--- src/rtl/dmem_access_ctrl.sv ---
// Data-memory access sequencer for the MA stage.
// Issues RV32 byte/half/word loads and stores onto a word-addressed memory,
// extends load data, performs read-modify-write for sub-word stores, and
// reports alignment and range exceptions in a single DONE cycle.
module dmem_access_ctrl #(
    parameter int unsigned DEPTH    = 1024,
    parameter int unsigned READ_LAT = 1
) (
    input  logic                     clk,
    input  logic                     rst_n,
    input  logic                     req_read,
    input  logic                     req_write,
    input  logic [2:0]               funct3,
    input  logic [31:0]              addr,
    input  logic [31:0]              wdata,
    output logic [31:0]              rdata,
    output logic                     busy,
    output logic                     misaligned,
    output logic                     fault,
    output logic [$clog2(DEPTH)-1:0] mem_addr,
    output logic [31:0]              mem_wdata,
    output logic                     mem_read,
    output logic                     mem_write,
    input  logic [31:0]              mem_rdata
);

    localparam int unsigned AW      = $clog2(DEPTH);
    localparam logic [2:0]  LAT     = 3'(READ_LAT);
    localparam logic [29:0] DEPTH_W = 30'(DEPTH);

    typedef enum logic [2:0] {
        IDLE,
        RD_WAIT,
        RMW_WAIT,
        RMW_WR,
        DONE
    } state_t;

    state_t         state;
    logic [2:0]     cnt;
    logic [AW-1:0]  addr_q;
    logic [1:0]     lane_q;
    logic [2:0]     f3_q;
    logic [15:0]    sdata_q;
    logic [31:0]    wword_q;

    logic req, both, legal, is_half, is_word, mis, oor;
    logic exc_mis, exc_fault, go;

    function automatic logic [31:0] load_ext(input logic [31:0] w,
                                             input logic [2:0]  f3,
                                             input logic [1:0]  lane);
        logic [7:0]  b;
        logic [15:0] h;
        b = w[{lane, 3'b000} +: 8];
        h = lane[1] ? w[31:16] : w[15:0];
        case (f3)
            3'b000:  load_ext = {{24{b[7]}}, b};
            3'b001:  load_ext = {{16{h[15]}}, h};
            3'b100:  load_ext = {24'h0, b};
            3'b101:  load_ext = {16'h0, h};
            default: load_ext = w;
        endcase
    endfunction

    function automatic logic [31:0] merge(input logic [31:0] w,
                                          input logic [15:0] d,
                                          input logic [2:0]  f3,
                                          input logic [1:0]  lane);
        logic [31:0] r;
        r = w;
        if (f3 == 3'b000)
            r[{lane, 3'b000} +: 8] = d[7:0];
        else if (lane[1])
            r[31:16] = d;
        else
            r[15:0] = d;
        return r;
    endfunction

    // Classify the request presented in IDLE; earlier checks take priority.
    always_comb begin
        req     = req_read | req_write;
        both    = req_read & req_write;
        if (req_read)
            legal = (funct3 == 3'b000) || (funct3 == 3'b001) || (funct3 == 3'b010) ||
                    (funct3 == 3'b100) || (funct3 == 3'b101);
        else
            legal = (funct3 == 3'b000) || (funct3 == 3'b001) || (funct3 == 3'b010);
        is_half   = (funct3[1:0] == 2'b01);
        is_word   = (funct3[1:0] == 2'b10);
        mis       = (is_half & addr[0]) | (is_word & (addr[1:0] != 2'b00));
        oor       = (addr[31:2] >= DEPTH_W);
        exc_fault = both | ~legal | (~mis & oor);
        exc_mis   = ~both & legal & mis;
        go        = req & ~exc_fault & ~exc_mis;
    end

    // Sequencer state, captured request fields and registered result outputs.
    always_ff @(posedge clk or negedge rst_n) begin
        if (!rst_n) begin
            state      <= IDLE;
            cnt        <= '0;
            addr_q     <= '0;
            lane_q     <= '0;
            f3_q       <= '0;
            sdata_q    <= '0;
            wword_q    <= '0;
            rdata      <= '0;
            misaligned <= 1'b0;
            fault      <= 1'b0;
        end else begin
            misaligned <= 1'b0;
            fault      <= 1'b0;
            case (state)
                IDLE: begin
                    if (req) begin
                        addr_q  <= addr[AW+1:2];
                        lane_q  <= addr[1:0];
                        f3_q    <= funct3;
                        sdata_q <= wdata[15:0];
                        if (!go) begin
                            state      <= DONE;
                            misaligned <= exc_mis;
                            fault      <= exc_fault;
                        end else if (req_read) begin
                            state <= RD_WAIT;
                            cnt   <= LAT;
                        end else if (funct3 == 3'b010) begin
                            state <= DONE;
                        end else begin
                            state <= RMW_WAIT;
                            cnt   <= LAT;
                        end
                    end
                end
                RD_WAIT: begin
                    if (cnt == 3'd1) begin
                        rdata <= load_ext(mem_rdata, f3_q, lane_q);
                        state <= DONE;
                    end else begin
                        cnt <= cnt - 3'd1;
                    end
                end
                RMW_WAIT: begin
                    if (cnt == 3'd1) begin
                        wword_q <= merge(mem_rdata, sdata_q, f3_q, lane_q);
                        state   <= RMW_WR;
                    end else begin
                        cnt <= cnt - 3'd1;
                    end
                end
                RMW_WR:  state <= DONE;
                DONE:    state <= IDLE;
                default: state <= IDLE;
            endcase
        end
    end

    // Memory strobes and stall; the IDLE issue path is combinational so a
    // request is launched in the same cycle it appears, and everything is
    // forced low while reset is asserted so no strobe escapes after rst_n falls.
    always_comb begin
        busy      = 1'b0;
        mem_read  = 1'b0;
        mem_write = 1'b0;
        mem_addr  = addr_q;
        mem_wdata = '0;
        if (!rst_n) begin
            mem_addr = '0;
        end else begin
            case (state)
                IDLE: begin
                    busy = req;
                    if (req)
                        mem_addr = addr[AW+1:2];
                    if (go) begin
                        if (req_read || funct3 != 3'b010) begin
                            mem_read = 1'b1;
                        end else begin
                            mem_write = 1'b1;
                            mem_wdata = wdata;
                        end
                    end
                end
                RD_WAIT, RMW_WAIT: busy = 1'b1;
                RMW_WR: begin
                    busy      = 1'b1;
                    mem_write = 1'b1;
                    mem_wdata = wword_q;
                end
                default: busy = 1'b0;
            endcase
        end
    end

endmodule

--- config.mk ---
export PLATFORM = asap7
export DESIGN_NAME = dmem_access_ctrl
export DESIGN_NICKNAME = d
export VERILOG_FILES = /design/src/rtl/dmem_access_ctrl.sv
export SDC_FILE = /design/constraint.sdc
export NUM_CORES = 1
export LEC_CHECK = 0
export ABC_AREA = 1
export BUFFER_PORTS_ARGS = -buffer_cell BUFx4_ASAP7_75t_R
export CAP_MARGIN = 20
export CORE_MARGIN = 1
export CORE_UTILIZATION = 53
export CORNER = BC
export DETAILED_ROUTE_END_ITERATION = 10
export GPL_TIMING_DRIVEN = 0
export PLACE_DENSITY_LB_ADDON = 0.25
export SYNTH_ARGS = -nofsm -noshare
export SYNTH_HDL_FRONTEND = slang
export SYNTH_SLANG_ARGS = --single-unit
--- constraint.sdc ---
# times in ps, capacitances in fF
create_clock -name clk -period 240 [get_ports clk]
set_input_delay 36 -clock clk [delete_from_list [all_inputs] [get_ports clk]]
set_output_delay 36 -clock clk [all_outputs]
set_load 2 [all_outputs]
Yosys cells after proc, flatten, opt, wreduce, memory -nomap -nowiden
Cells that the tools add are included.
{"block": "word_totals", "ff_bits": 103, "latchBits": 0, "ramBits": 0, "mem_bits_ro": 0, "inputBits": 103, "memories": 0}
{"block": "classes", "addsub": 2, "n_mul": 0, "n_div": 0, "order_cmp": 1, "n_eq_ne": 20, "shifts": 3, "muxes": 43, "bitwise_logic": 17, "n_reduce_logical": 17}
{"cell": "two-way mux 32 bit", "count": 4}
{"cell": "case mux 32 bit (4 select lines)", "count": 1}
{"cell": "case mux 32 bit (2 select lines)", "count": 1}
{"cell": "two-way mux 16 bit", "count": 3}
{"cell": "two-way mux 3 bit", "count": 11}
{"cell": "bitwise mux 32 bit", "count": 1}
{"cell": "variable shift 8 x 7 -> 32 bit (first input constant)", "count": 1}
{"cell": "indexed part select 32 x 6 -> 8 bit", "count": 1}
{"cell": "indexed part select 8 x 7 -> 32 bit", "count": 1}
{"cell": ">= comparator 30 x 11 -> 1 bit (second input constant)", "count": 1}
{"cell": "two-way mux 10 bit", "count": 3}
{"cell": "two-way mux 1 bit", "count": 15}
{"cell": "== test 3 x 1 -> 1 bit (second input constant)", "count": 4}
{"cell": "== test 3 bit (second input constant)", "count": 4}
{"cell": "case mux 3 bit (4 select lines)", "count": 1}
{"cell": "!= test 2 bit (second input constant)", "count": 5}
{"cell": "== test 3 x 2 -> 1 bit (second input constant)", "count": 3}
{"cell": "zero test 3 bit", "count": 3}
{"cell": "bitwise AND 1 bit", "count": 8}
{"cell": "negation 5 -> 7 bit", "count": 1}
{"cell": "case mux 3 bit (2 select lines)", "count": 1}
{"cell": "AND reduction 2 bit", "count": 3}
{"cell": "logical OR 1 bit", "count": 5}
{"cell": "inverter 1 bit", "count": 5}
{"cell": "12 further kinds", "count": 17}

Longest topological paths before layout
Gate-level depths: netlist (run 1).
{"block": "depth", "depth_word": 15, "ltp_mapped": 11, "ltp_nobuf": 10}

Worst setup path after synthesis (run 1)
OpenSTA, ideal clock, no wires.
{"block": "synth_timing", "path_type": "register to output", "from": "reg state[0]", "to": "out mem_wdata[10]", "arrival_ps": 195.9, "slack_ps": 8.1, "path_stages_with_launch": 12, "n_path_buf": 3, "path_cell_list": "DFFASRHQNx1 > BUFx6f > AND2x4 > NAND2x2 > INVx3 > NAND2x2 > NOR2x2 > AND3x1 > BUFx6f > BUFx6f > NAND2x1 > AOI21x1"}
{"block": "synth_via", "elab_chain_len": 3, "word_cells_on_any_way": 4}
{"item": "start, declared", "line_no": "39", "source": "state_t state;"}
{"item": "start signal, assigned", "line_no": "102", "source": "state <= IDLE;"}
{"item": "start signal, assigned", "line_no": "123", "source": "state <= DONE;"}
{"item": "start signal, assigned", "line_no": "127", "source": "state <= RD_WAIT;"}
{"item": "== test 3 x 2 -> 1 bit or zero test 3 bit (tied branches)", "line_no": "172", "source": "case (state)"}
{"item": "case mux 32 bit (2 select lines) (*)", "line_no": "172"}
{"item": "two-way mux 32 bit (*)", "line_no": "169", "source": "if (!rst_n) begin"}
{"item": "end, declared", "line_no": "21", "source": "output logic [31:0] mem_wdata,"}
Mark *: on every way between the ends. The rest lies on a longest branch, timed or not.

Final worst setup path (run 1)
Same ends and word-level chain as after synthesis.

==> flow_summary_export.csv, run 1 <==
group,metric,value,unit
status,outcome,"finished, violations left",
status,violations,"negative setup slack",
pwr,p_total,3.82,mW
pwr,seqPwrFrac,27.0,%
grt,grt_start_max_net_pins,108,
detailed_routing,num_vias,9374,
detailed_routing,via_per_inst,7.28,
grt,globalRouteOverflowTotal,0,
detailed_routing,dr_wl_m4,480,um
finish,layout-drive-gt1-share,38.7,%
detailed_routing,topmost_layer_with_routed_signal_wires,"M5",
cts,cts.sinks,103,
min_path,worst_hold_path_type,"in2async",
cts,clk_pin_slew,24,ps
finish,finalCoreUtilization,71.8,%
floorplan,fp.dieArea,264,sq um
synth,yosysSeqAreaShare,36.3,%
sta,setup_viol,45,
placed_design,buffer_ports.inserted,181,
finish,num-nets-final,1282,
setup_path,critical_path.most_common_cell,"NAND2x2_ASAP7_75t_R",
setup_path,crit_chain,"AND2x4 -> NAND2x2 -> INVx4 -> NAND2x2 -> NOR2x2 -> AND3x1 -> BUFx6f -> BUFx12f -> NAND2x1 -> AOI21x1 -> BUFx4f",
sta,fmax,3440,MHz
sta,fin_crit_sh,121,%
placed_design,gp_routability_congestion,0.628,
synth,syn_area_per_cell,0.125,sq um
setup_path,timing.critical_path.required,204,ps
synth,synth_largest_type_area_fraction,36.3,%
pwr,power.share.combinational,63.1,%
synth,post_synth_most_frequent_cells,"NAND2x1_ASAP7_75t_R, AO21x1_ASAP7_75t_R, DFFASRHQNx1_ASAP7_75t_R, INVx1_ASAP7_75t_R, NOR2x1_ASAP7_75t_R",
setup_path,worst-setup-path-type,"reg2out",
setup_path,crit_path_start_kind,"flop",
detailed_routing,wl_m3,1.42,mm
setup_path,critical_path.slowest_cell,"DFFASRHQNx1_ASAP7_75t_R",
sta,final-hold-violation-count,0,
synth,yosys_warnings,1,
pwr,psw,1.68,mW
setup_path,cp_slowest_stage_delay,50,ps
setup_path,timing.critical_path.fanout_max,7,
sta,final_max_slew_viol_count,0,
setup_path,timing.critical_path.to_type,"primary output",
grt,grt_first_pass_wirelength,4.52,mm
floorplan,core-area,199,sq um
synth,synthArstFlopShare,100,%
setup_path,cp.buffers_inverters,4,
floorplan,die_boundary_width,16.3,um
sta,timing.max_slew.rel_slack,32.1,%
cts,tritoncts_clock_tree,"done",
detailed_routing,route.detailed.drc,0,
synth,post_synth_num_cell_types,31,
detailed_routing,route.final.wire_length,2.99,mm
sta,worst_setup_slack_after_layout,-50.7,ps
synth,syn_inst,859,
pwr,internal-power,2.15,mW
placed_design,place.detailed.hpwl,2.33,mm
finish,area_delta_synth_final,33.0,%
pwr,power_density,26700,nW/um^2
detailed_routing,route.antenna.remaining_nets,0,
cts,clk_latency,52,ps
sta,grt_setup_unrepaired,"yes",
floorplan,die-height,16.3,um
setup_path,kind_of_cell_adding_the_most_delay_to_the_critical_path,"simple AND/OR/NAND/NOR gates",
synth,post-synth-top-count-cell,"NAND2x1_ASAP7_75t_R",
detailed_routing,drt-m2-wl,955,um
grt,grt_pass1_vias,8374,
synth,synth_ff_type,"DFFASRHQNx1_ASAP7_75t_R",
grt,grtUsageTotal,13.7,%
pwr,ir_drop,7230,uV
detailed_routing,drt_first_iter_violations,227,
detailed_routing,drt_first_pass_iters,4,
flow_run,max-cap-violations,0,
cts,htree_levels,3,
synth,yosys.area.top_type,"DFFASRHQNx1_ASAP7_75t_R",
detailed_routing,wire_per_inst,2.32,um
synth,yosys_register_bits,103,
pwr,power_switching_share,43.9,%
cts,cts-root-buf,"BUFx4_ASAP7_75t_R",
pwr,leakage,84.2,nW
floorplan,core.rowCount,52,
finish,n_antenna_cell,0,
sta,timing_worst_slew_pin_value,217,ps
pwr,power.clock.fraction,9.9,%
floorplan,io_pins,182,
cts,clock_buffers_created_by_tritoncts,9,
floorplan,start_util,54.0,%
sta,worst_clock_skew,4.97,ps
setup_path,critPathArrivalTime,255,ps
cts,clock_tree.buffer_depth,2,
synth,synthTopCellsByArea,"DFFASRHQNx1_ASAP7_75t_R, NAND2x1_ASAP7_75t_R, AO21x1_ASAP7_75t_R",
sta,finalCriticalPeriod,291,ps
synth,post_synth_instance_area,108,sq um
## metal layers
| metal | global-route usage (%) | vias up |
|---|---|---|
| M2 | 31.2 | 4911 |
| M3 | 27.0 | 911 |
| M1 | - | 3430 |
| M7 | 0 | - |
| M5 | 4.40 | 0 |
| M6 | 0 | 0 |
| M4 | 4.42 | 122 |
## timing repair
action | 4_1_cts | 5_1_grt
setup buffers | 15 | 5
endpoints found under the setup margin | 45 | 62
hold buffers | 0 | 4
hold endpoints to repair | 0 | 4
pin swaps | 19 | 8
resized for setup | 109 | 31
gates cloned | 4 | 0
## flip-flops by register name, summed over array words and instances, names as in the netlist
register	flops
misaligned	1
fault	1
sdata_q	16
state	3
addr_q	10
wword_q	32
rdata	32
lane_q	2
cnt	3
f3_q	3
## power by group through the flow
stage | registers (mW) | logic, mW | clock network [mW]
final | 1.03 | 2.41 | 0.377
after global routing | 1.04 | 2.49 | 0.394
after CTS | 1.02 | 2.35 | 0.375
after detailed placement | 1.04 | 2.19 | 0
after global placement | 1.04 | 2.18 | 0
after floorplan | 1.00 | 1.70 | 0
## final cells by class
type,count,area [sq um]
tie cells,103,4.51
flip-flops and latches,103,39.0
plain buffers,62,5.64
fillers,1073,56.2
clock inverters,5,0.671
repair buffers,208,22.7
inverters,100,4.52
multi-input cells,592,61.7
clock buffers,11,1.27
well taps,104,3.03
## final timing paths
path | cells past startpoint | startpoint | slack, ps | endpoint
max | 11 | state[0]$_DFFE_PN0P_ | -51 | mem_wdata[10]
min | 1 | rst_n | 2 | rdata[19]$_DFFE_PN0P_
max reg2reg | 8 | cnt[0]$_DFFE_PN0P_ | 5 | wword_q[7]$_DFFE_PN0P_
min reg2reg | 1 | wword_q[10]$_DFFE_PN0P_ | 39 | wword_q[10]$_DFFE_PN0P_
max in group asynchronous | 1 | rst_n | 179 | addr_q[7]$_DFF_PN0_
min in group clk | 2 | addr[8] | 3 | addr_q[6]$_DFF_PN0_
## worst reg2reg max path, stage delays in order, from the launching register on
cell                     delay, ps
DFFASRHQNx1_ASAP7_75t_R         51
INVx1_ASAP7_75t_R               20
AND3x1_ASAP7_75t_R              24
INVx1_ASAP7_75t_R               14
NOR2x1_ASAP7_75t_R              25
INVx1_ASAP7_75t_R               24
BUFx2_ASAP7_75t_R               29
AO21x1_ASAP7_75t_R              22
OAI22x1_ASAP7_75t_R             10
## cell usage in the layout (no fill, tap or decap), types with 3 or more instances in the layout
master                   instances
BUFx6f_ASAP7_75t_R              17
BUFx4f_ASAP7_75t_R              34
NOR2x1_ASAP7_75t_R              76
OR2x2_ASAP7_75t_R                7
INVx1_ASAP7_75t_R               96
BUFx3_ASAP7_75t_R               19
OAI21x1_ASAP7_75t_R             13
OA21x2_ASAP7_75t_R              61
AND2x2_ASAP7_75t_R              14
AND3x1_ASAP7_75t_R              22
AO32x1_ASAP7_75t_R               7
NAND3x1_ASAP7_75t_R              3
BUFx2_ASAP7_75t_R               55
AND2x4_ASAP7_75t_R               4
TIEHIx1_ASAP7_75t_R            103
BUFx4_ASAP7_75t_R              144
AO21x1_ASAP7_75t_R             103
BUFx12f_ASAP7_75t_R              9
AOI21x1_ASAP7_75t_R             48
OA211x2_ASAP7_75t_R             32
NAND2x1_ASAP7_75t_R             83
NAND2x2_ASAP7_75t_R             42
OR4x1_ASAP7_75t_R               33
DFFASRHQNx1_ASAP7_75t_R        103
OAI22x1_ASAP7_75t_R             34
## through the flow
stage | cell area, sq um | TNS [ps] | worst slack, ps | cells | hold slack [ps]
after floorplan | 112 | 0 | 8.10 | 961 | 19.1
after global placement | 134 | -2114 | -65.7 | 1246 | 38.5
after detailed placement | 134 | -2095 | -65.7 | 1246 | 38.6
after CTS | 141 | -2266 | -52.8 | 1281 | 1.32
after global routing | 143 | -2515 | -60.5 | 1288 | 0.268
final | 143 | -2127 | -50.7 | 1288 | 1.53
## kinds of logic after synthesis
kind of cell           after synthesis  synth area share [%]
AND/OR/NAND/NOR                    288                  24.5
XOR/XNOR                             3                 0.447
AO/OA/AOI/OAI                      301                  30.0
flip-flops                         103                  36.3
other                                1                0.0406
buffers and inverters              163                  8.79
(Power assumes the default switching activity.)
==> run 2, diff against run 1 <==
==> constraint.sdc (replaced) <==
# times in ps, capacitances in fF
create_clock -name clk -period 240 [get_ports clk]
set_input_delay 24 -clock clk [delete_from_list [all_inputs] [get_ports clk]]
set_output_delay 24 -clock clk [all_outputs]
set_load 2 [all_outputs]
==> run 2 against run 1 <==
Largest cell class unchanged. Total power is 0.46% higher. Final cell count grew 2.2%. The run ends with negative hold slack, negative setup slack unresolved. Count of clock-buffer cells in the layout unchanged.
==> flow_summary_export.csv, run 2 (synthesis results as in run 1) <==
group,metric,value,unit
status,outcome,"finished, violations left",
status,violations,"negative hold slack, negative setup slack",
setup_path,timing.critical_path.fanout_max,62,
finish,fin_cells,1316,
setup_path,worst-setup-path-type,"in2out",
setup_path,ff2ff_setup_slack,7,ps
pwr,power_density,26400,nW/um^2
sta,final-hold-violation-count,10,
cts,htree_levels,3,
placed_design,gp_routability_congestion,0.628,
sta,grt_setup_unrepaired,"yes",
sta,final.hold.worst_slack,-9.13,ps
sta,worst_clock_skew,5.26,ps
finish,mostFrequentLayoutCells,"BUFx4_ASAP7_75t_R, AO21x1_ASAP7_75t_R, DFFASRHQNx1_ASAP7_75t_R, TIEHIx1_ASAP7_75t_R, INVx1_ASAP7_75t_R",
setup_path,crit_path_start_kind,"primary input",
cts,cts.sinks,103,
detailed_routing,route.final.wire_length,3.08,mm
grt,globalRouteOverflowTotal,0,
finish,layout.area.seq,39.0,sq um
min_path,worst_hold_path_type,"in2async",
detailed_routing,wire_per_inst,2.34,um
detailed_routing,via_per_inst,7.32,
grt,grt_pass1_vias,8521,
sta,setup_total_negative_slack,-1826,ps
pwr,ir_drop,7250,uV
setup_path,crit_path_start,"rst_n",
sta,setup_viol,45,
sta,fmax,3470,MHz
floorplan,core-area,199,sq um
setup_path,timing.critical_path.to_type,"primary output",
cts,clk_latency,52,ps
sta,timing.max_slew.rel_slack,40.3,%
floorplan,die-height,16.3,um
setup_path,critPathArrivalTime,264,ps
cts,clock_tree.buffer_depth,2,
grt,grt_first_pass_wirelength,4.57,mm
floorplan,start_util,54.0,%
cts,clk_pin_slew,23,ps
placed_design,buffer_ports.inserted,181,
finish,n_antenna_cell,0,
detailed_routing,route.antenna.remaining_nets,0,
finish,final_common_cell,"BUFx4_ASAP7_75t_R",
finish,layout.filler_cells,1031,
sta,worst_setup_slack_after_layout,-47.9,ps
grt,grt_start_max_net_pins,108,
detailed_routing,num_vias,9631,
setup_path,crit_end,"mem_wdata[17]",
setup_path,worstReg2RegStart,"lane_q[1]$_DFFE_PN0P_",
sta,final_max_slew_viol_count,0,
flow_run,max-cap-violations,0,
grt,grtUsageTotal,13.8,%
cts,tritoncts_clock_tree,"done",
floorplan,core.rowCount,52,
placed_design,place.detailed.hpwl,2.33,mm
finish,multi_input_area,62.2,sq um
pwr,p_total,3.84,mW
finish,largest_registers,"rdata: 32 flops, wword_q: 32 flops, sdata_q: 16 flops",
detailed_routing,drt_first_iter_violations,221,
floorplan,io_pins,182,
sta,finalCriticalPeriod,288,ps
setup_path,reg2regPathDepth,7,
pwr,leakage,85.9,nW
detailed_routing,drt_first_pass_iters,4,
sta,fin_crit_sh,120,%
cts,cts-root-buf,"BUFx4_ASAP7_75t_R",
floorplan,die_boundary_width,16.3,um
setup_path,reg2reg_to,"wword_q[22]$_DFFE_PN0P_",
finish,num-nets-final,1310,
detailed_routing,route.detailed.drc,0,
finish,area_delta_synth_final,35.2,%
finish,layout-drive-gt1-share,40.3,%
cts,clock_buffers_created_by_tritoncts,9,
placed_design,inst_count_dp,1246,
sta,timing_worst_slew_pin_value,191,ps
floorplan,fp.dieArea,264,sq um
placed_design,post-place-ws,-41.7,ps
setup_path,timing.critical_path.required,216,ps
## run 2: cell types whose count changed in the layout (fill, tap and decap cells not counted), sizes merged
cell and change:
BUF +28
## run 2: repair_timing
| action | 4_1_cts | 5_1_grt |
|---|---|---|
| hold buffers | 26 | 8 |
| gates cloned | 4 | 0 |
| setup buffers | 15 | 3 |
| endpoints found under the setup margin | 45 | 62 |
| pin swaps | 19 | 9 |
| resized for setup | 108 | 38 |
| endpoints found under the hold margin | 26 | 11 |
## run 2: cell type report
cell class	count	area share (%)
Multi-Input combinational cell	592	42.7
Buffer	62	3.88
Timing Repair Buffer	236	17.0
Inverter	100	3.10
Clock buffer	11	0.871
Sequential cell	103	26.8
Tap cell	104	2.08
Clock inverter	5	0.461
Tie cell	103	3.09
## run 2: critical path, stage by stage
cell and delay, ps:
BUFx2_ASAP7_75t_R 11, BUFx4f_ASAP7_75t_R 23, INVx1_ASAP7_75t_R 67, BUFx2_ASAP7_75t_R 45
AOI21x1_ASAP7_75t_R 14, BUFx4f_ASAP7_75t_R 16
## run 2: worst min-delay path by stage
stage	startpoint	to	cells after the start
floorplan	rst_n	addr_q[0]$_DFF_PN0_	0
global placement	wword_q[10]$_DFFE_PN0P_	wword_q[10]$_DFFE_PN0P_	1
detailed placement	wword_q[14]$_DFFE_PN0P_	wword_q[14]$_DFFE_PN0P_	1
CTS	wdata[10]	sdata_q[10]$_DFFE_PN0P_	3
global route	rst_n	rdata[21]$_DFFE_PN0P_	2
finish	rst_n	rdata[31]$_DFFE_PN0P_	2
## run 2: per-stage QoR
| stage | instance area (sq um) | utilization [%] |
|---|---|---|
| floorplan | 112 | - |
| global placement | 134 | 67.0 |
| finish | 146 | 73.0 |
| global route | 146 | 73.0 |
| detailed placement | 134 | 67.0 |
| CTS | 143 | 71.7 |
## run 2: metal layers
layer	wire (um)	global-route usage, %	vias to the layer above
M1	-	-	3486
M2	978	31.6	5051
M3	1480	27.7	963
M4	488	3.96	131
M5	136	4.33	0
M6	0	0	0
M7	0	0	-
## run 2: where the power goes
part           internal [mW]  leakage [nW]  switching (mW)
Sequential             0.868          11.8           0.164
Combinational           1.14          72.7            1.29
Clock                  0.143          1.34           0.234
==> run 3, diff against run 2 <==
- ABC_AREA: 1 -> default
==> run 3 against run 2 <==
The flow still finishes with violations (negative hold slack, negative setup slack). Global-route usage down 0.44 points. Clock skew shrank 0.90 ps. Core utilization rose by 1.0 points. Sequential share of layout area up 4.1 points. Setup slack better by 31 ps. Final area decreased by 13%. Sequential cell count unchanged. Critical path depth unchanged. Worst hold slack better by 8.2 ps. Count of clock-buffer cells in the layout grew 2. Combinational power down 79%.
==> flow_summary_export.csv, run 3 <==
group,metric,value,unit
cts,clock_buffers_created_by_tritoncts,9,
floorplan,start_util,54.2,%
placed_design,post_dp_cell_area,118,sq um
pwr,power.clock.fraction,26.0,%
floorplan,die-height,15.2,um
floorplan,fp.dieArea,232,sq um
synth,yosys.area.top_type,"DFFASRHQNx1_ASAP7_75t_R",
synth,post_synth_instance_area,92.6,sq um
setup_path,critical_path.slowest_cell,"DFFASRHQNx1_ASAP7_75t_R",
status,outcome,"finished, violations left",
pwr,seqPwrFrac,39.8,%
cts,cts-root-buf,"BUFx4_ASAP7_75t_R",
synth,post_synth_most_frequent_cells,"DFFASRHQNx1_ASAP7_75t_R, INVx1_ASAP7_75t_R, NAND2x1_ASAP7_75t_R, OA21x2_ASAP7_75t_R, AO21x1_ASAP7_75t_R",
synth,synthTopCellsByArea,"DFFASRHQNx1_ASAP7_75t_R, NAND2x1_ASAP7_75t_R, OA21x2_ASAP7_75t_R",
sta,grt_setup_unrepaired,"yes",
synth,syn_inst,673,
grt,grt_first_pass_wirelength,3.89,mm
synth,synth_ff_type,"DFFASRHQNx1_ASAP7_75t_R",
sta,final.hold.worst_slack,-0.912,ps
pwr,psw,0.535,mW
synth,synthArstFlopShare,100,%
floorplan,io_pins,182,
grt,grt_start_max_net_pins,83,
pwr,power.share.combinational,34.2,%
cts,clk_pin_slew,22,ps
detailed_routing,drt_first_iter_violations,343,
synth,yosys_register_bits,103,
setup_path,timing.critical_path.to_type,"primary output",
detailed_routing,num_vias,8177,
floorplan,core.rowCount,48,
grt,grtUsageTotal,13.4,%
placed_design,post-place-ws,-41.0,ps
synth,yosys_warnings,1,
sta,fin_crit_sh,107,%
setup_path,crit_path_start_kind,"flop",
setup_path,crit_chain,"AND3x4 -> AND2x4 -> AND5x2 -> BUFx6f -> AO32x2 -> BUFx6f",
finish,layout-drive-gt1-share,42.7,%
min_path,worst_hold_path_type,"in2async",
sta,worst_setup_slack_after_layout,-17.0,ps
finish,final_cell_area,126,sq um
setup_path,critical_path.most_common_cell,"BUFx6f_ASAP7_75t_R",
detailed_routing,route.final.wire_length,2.54,mm
finish,largest_registers,"rdata: 32 flops, wword_q: 32 flops, sdata_q: 16 flops",
detailed_routing,via_per_inst,7.30,
pwr,leakage,82.1,nW
pwr,power_switching_share,35.8,%
setup_path,timing.critical_path.required,216,ps
detailed_routing,wire_per_inst,2.27,um
cts,tritoncts_clock_tree,"done",
synth,post-synth-top-count-cell,"DFFASRHQNx1_ASAP7_75t_R",
finish,n_antenna_cell,0,
setup_path,timing.critical_path.fanout_max,8,
pwr,internal-power,0.959,mW
synth,post_synth_num_cell_types,37,
sta,setup_viol,41,
grt,globalRouteOverflowTotal,0,
cts,htree_levels,3,
placed_design,place.detailed.hpwl,1.93,mm
sta,final-hold-violation-count,1,
sta,fmax,3890,MHz
setup_path,worst-setup-path-type,"reg2out",
finish,finalCoreUtilization,74.0,%
floorplan,core-area,171,sq um
finish,final_common_cell,"BUFx4_ASAP7_75t_R",
finish,fin_cells,1120,
finish,layout.filler_cells,878,
flow_run,max-cap-violations,0,
grt,grt_pass1_vias,7403,
detailed_routing,drt_first_pass_iters,4,
finish,mostFrequentLayoutCells,"BUFx4_ASAP7_75t_R, DFFASRHQNx1_ASAP7_75t_R, TIEHIx1_ASAP7_75t_R",
synth,syn_area_per_cell,0.138,sq um
sta,final_max_slew_viol_count,0,
pwr,ir_drop,4620,uV
cts,clk_latency,51,ps
placed_design,inst_count_dp,1050,
finish,area_delta_synth_final,36.5,%
synth,synth_largest_type_area_fraction,42.2,%
setup_path,ff2ff_setup_slack,2,ps
setup_path,cp_slowest_stage_delay,49,ps
sta,timing_worst_slew_pin_value,181,ps
detailed_routing,route.antenna.remaining_nets,0,
sta,finalCriticalPeriod,257,ps
detailed_routing,route.detailed.drc,0,
sta,worst_clock_skew,4.36,ps
synth,yosysSeqAreaShare,42.2,%
status,violations,"negative hold slack, negative setup slack",
setup_path,reg2regPathDepth,9,
placed_design,gp_routability_congestion,0.631,
cts,clock_tree.buffer_depth,2,
sta,setup_total_negative_slack,-527,ps
placed_design,buffer_ports.inserted,179,
pwr,power_density,11800,nW/um^2
sta,timing.max_slew.rel_slack,43.5,%
cts,cts.sinks,103,
finish,num-nets-final,1122,
setup_path,critPathArrivalTime,233,ps
pwr,p_total,1.49,mW
floorplan,die_boundary_width,15.2,um
run 3: changes by cell type after synthesis, moves of 9 or more:
| cell | delta |
|---|---|
| AO21x1_ASAP7_75t_R | -55 |
| NAND2x1_ASAP7_75t_R | -48 |
| NOR2x1_ASAP7_75t_R | -48 |
| AO32x2_ASAP7_75t_R | +30 |
| AOI21x1_ASAP7_75t_R | -26 |
| OR4x1_ASAP7_75t_R | -26 |
| AO22x1_ASAP7_75t_R | +24 |
| OAI22x1_ASAP7_75t_R | -19 |
| BUFx2_ASAP7_75t_R | -15 |
| OA21x2_ASAP7_75t_R | -12 |
| AND3x1_ASAP7_75t_R | -9 |
| AO221x1_ASAP7_75t_R | +9 |
run 3: worst max-delay path, delay by kind of cell, from the launching register on:
family	cells	cell delay, ps
buf+inv	2	33
simple gates	3	74
flops	1	49
compound gates	1	23
run 3: power by group through the flow:
stage | clock network [mW] | logic [mW] | registers [mW]
4_1_cts | 0.390 | 0.504 | 0.591
3_5_place_dp | 0 | 0.474 | 0.608
6_report | 0.389 | 0.512 | 0.594
2_1_floorplan | 0 | 0.337 | 0.600
3_3_place_gp | 0 | 0.471 | 0.609
5_1_grt | 0.406 | 0.529 | 0.595
run 3: final cells by class:
cell class	instances	area [sq um]	share of cell area (%)
buffer	56	5.25	4.15
clock buffer	13	1.53	1.21
clock inverter	3	0.277	0.219
inverter	99	4.37	3.46
multi-input combinational	413	44.4	35.1
sequential	103	39.0	30.9
tap	96	2.80	2.22
tie	103	4.51	3.56
timing repair buffer	234	24.2	19.2
run 3: path summary, 6_finish.rpt:
check,start,to
worst max-delay path,state[2]$_DFFE_PN0P_,mem_wdata[7]
worst min-delay path,rst_n,wword_q[23]$_DFFE_PN0P_
worst max register to register,state[1]$_DFFE_PN0P_,wword_q[0]$_DFFE_PN0P_
worst min register to register,rdata[0]$_DFFE_PN0P_,rdata[0]$_DFFE_PN0P_
max in group asynchronous,rst_n,rdata[22]$_DFFE_PN0P_
min in group clk,wdata[9],sdata_q[9]$_DFFE_PN0P_
run 3: cells by family (layout without fill, tap and decap cells):
| logic type | count (synthesis) | after routing | synth area share, % |
|---|---|---|---|
| other | 1 | 103 | 0.0472 |
| flip-flops | 103 | 103 | 42.2 |
| AO/OA/AOI/OAI | 255 | 255 | 31.8 |
| AND/OR/NAND/NOR | 157 | 157 | 15.8 |
| XOR/XNOR | 1 | 1 | 0.189 |
| buffers and inverters | 156 | 405 | 9.98 |
run 3: metal layers:
layer	track usage, %	wire, um	up-vias
M4	3.73	377	129
M7	0	0	-
M5	4.22	113	0
M3	27.1	1250	769
M2	30.4	800	4346
M6	0	0	0
M1	-	-	2933
run 3: timing repair:
action | in CTS | in global routing
cloned | 3 | 0
endpoints found under the setup margin | 45 | 46
setup buffers | 9 | 3
hold buffers | 37 | 3
endpoints found under the hold margin | 116 | 3
pin swaps | 33 | 2
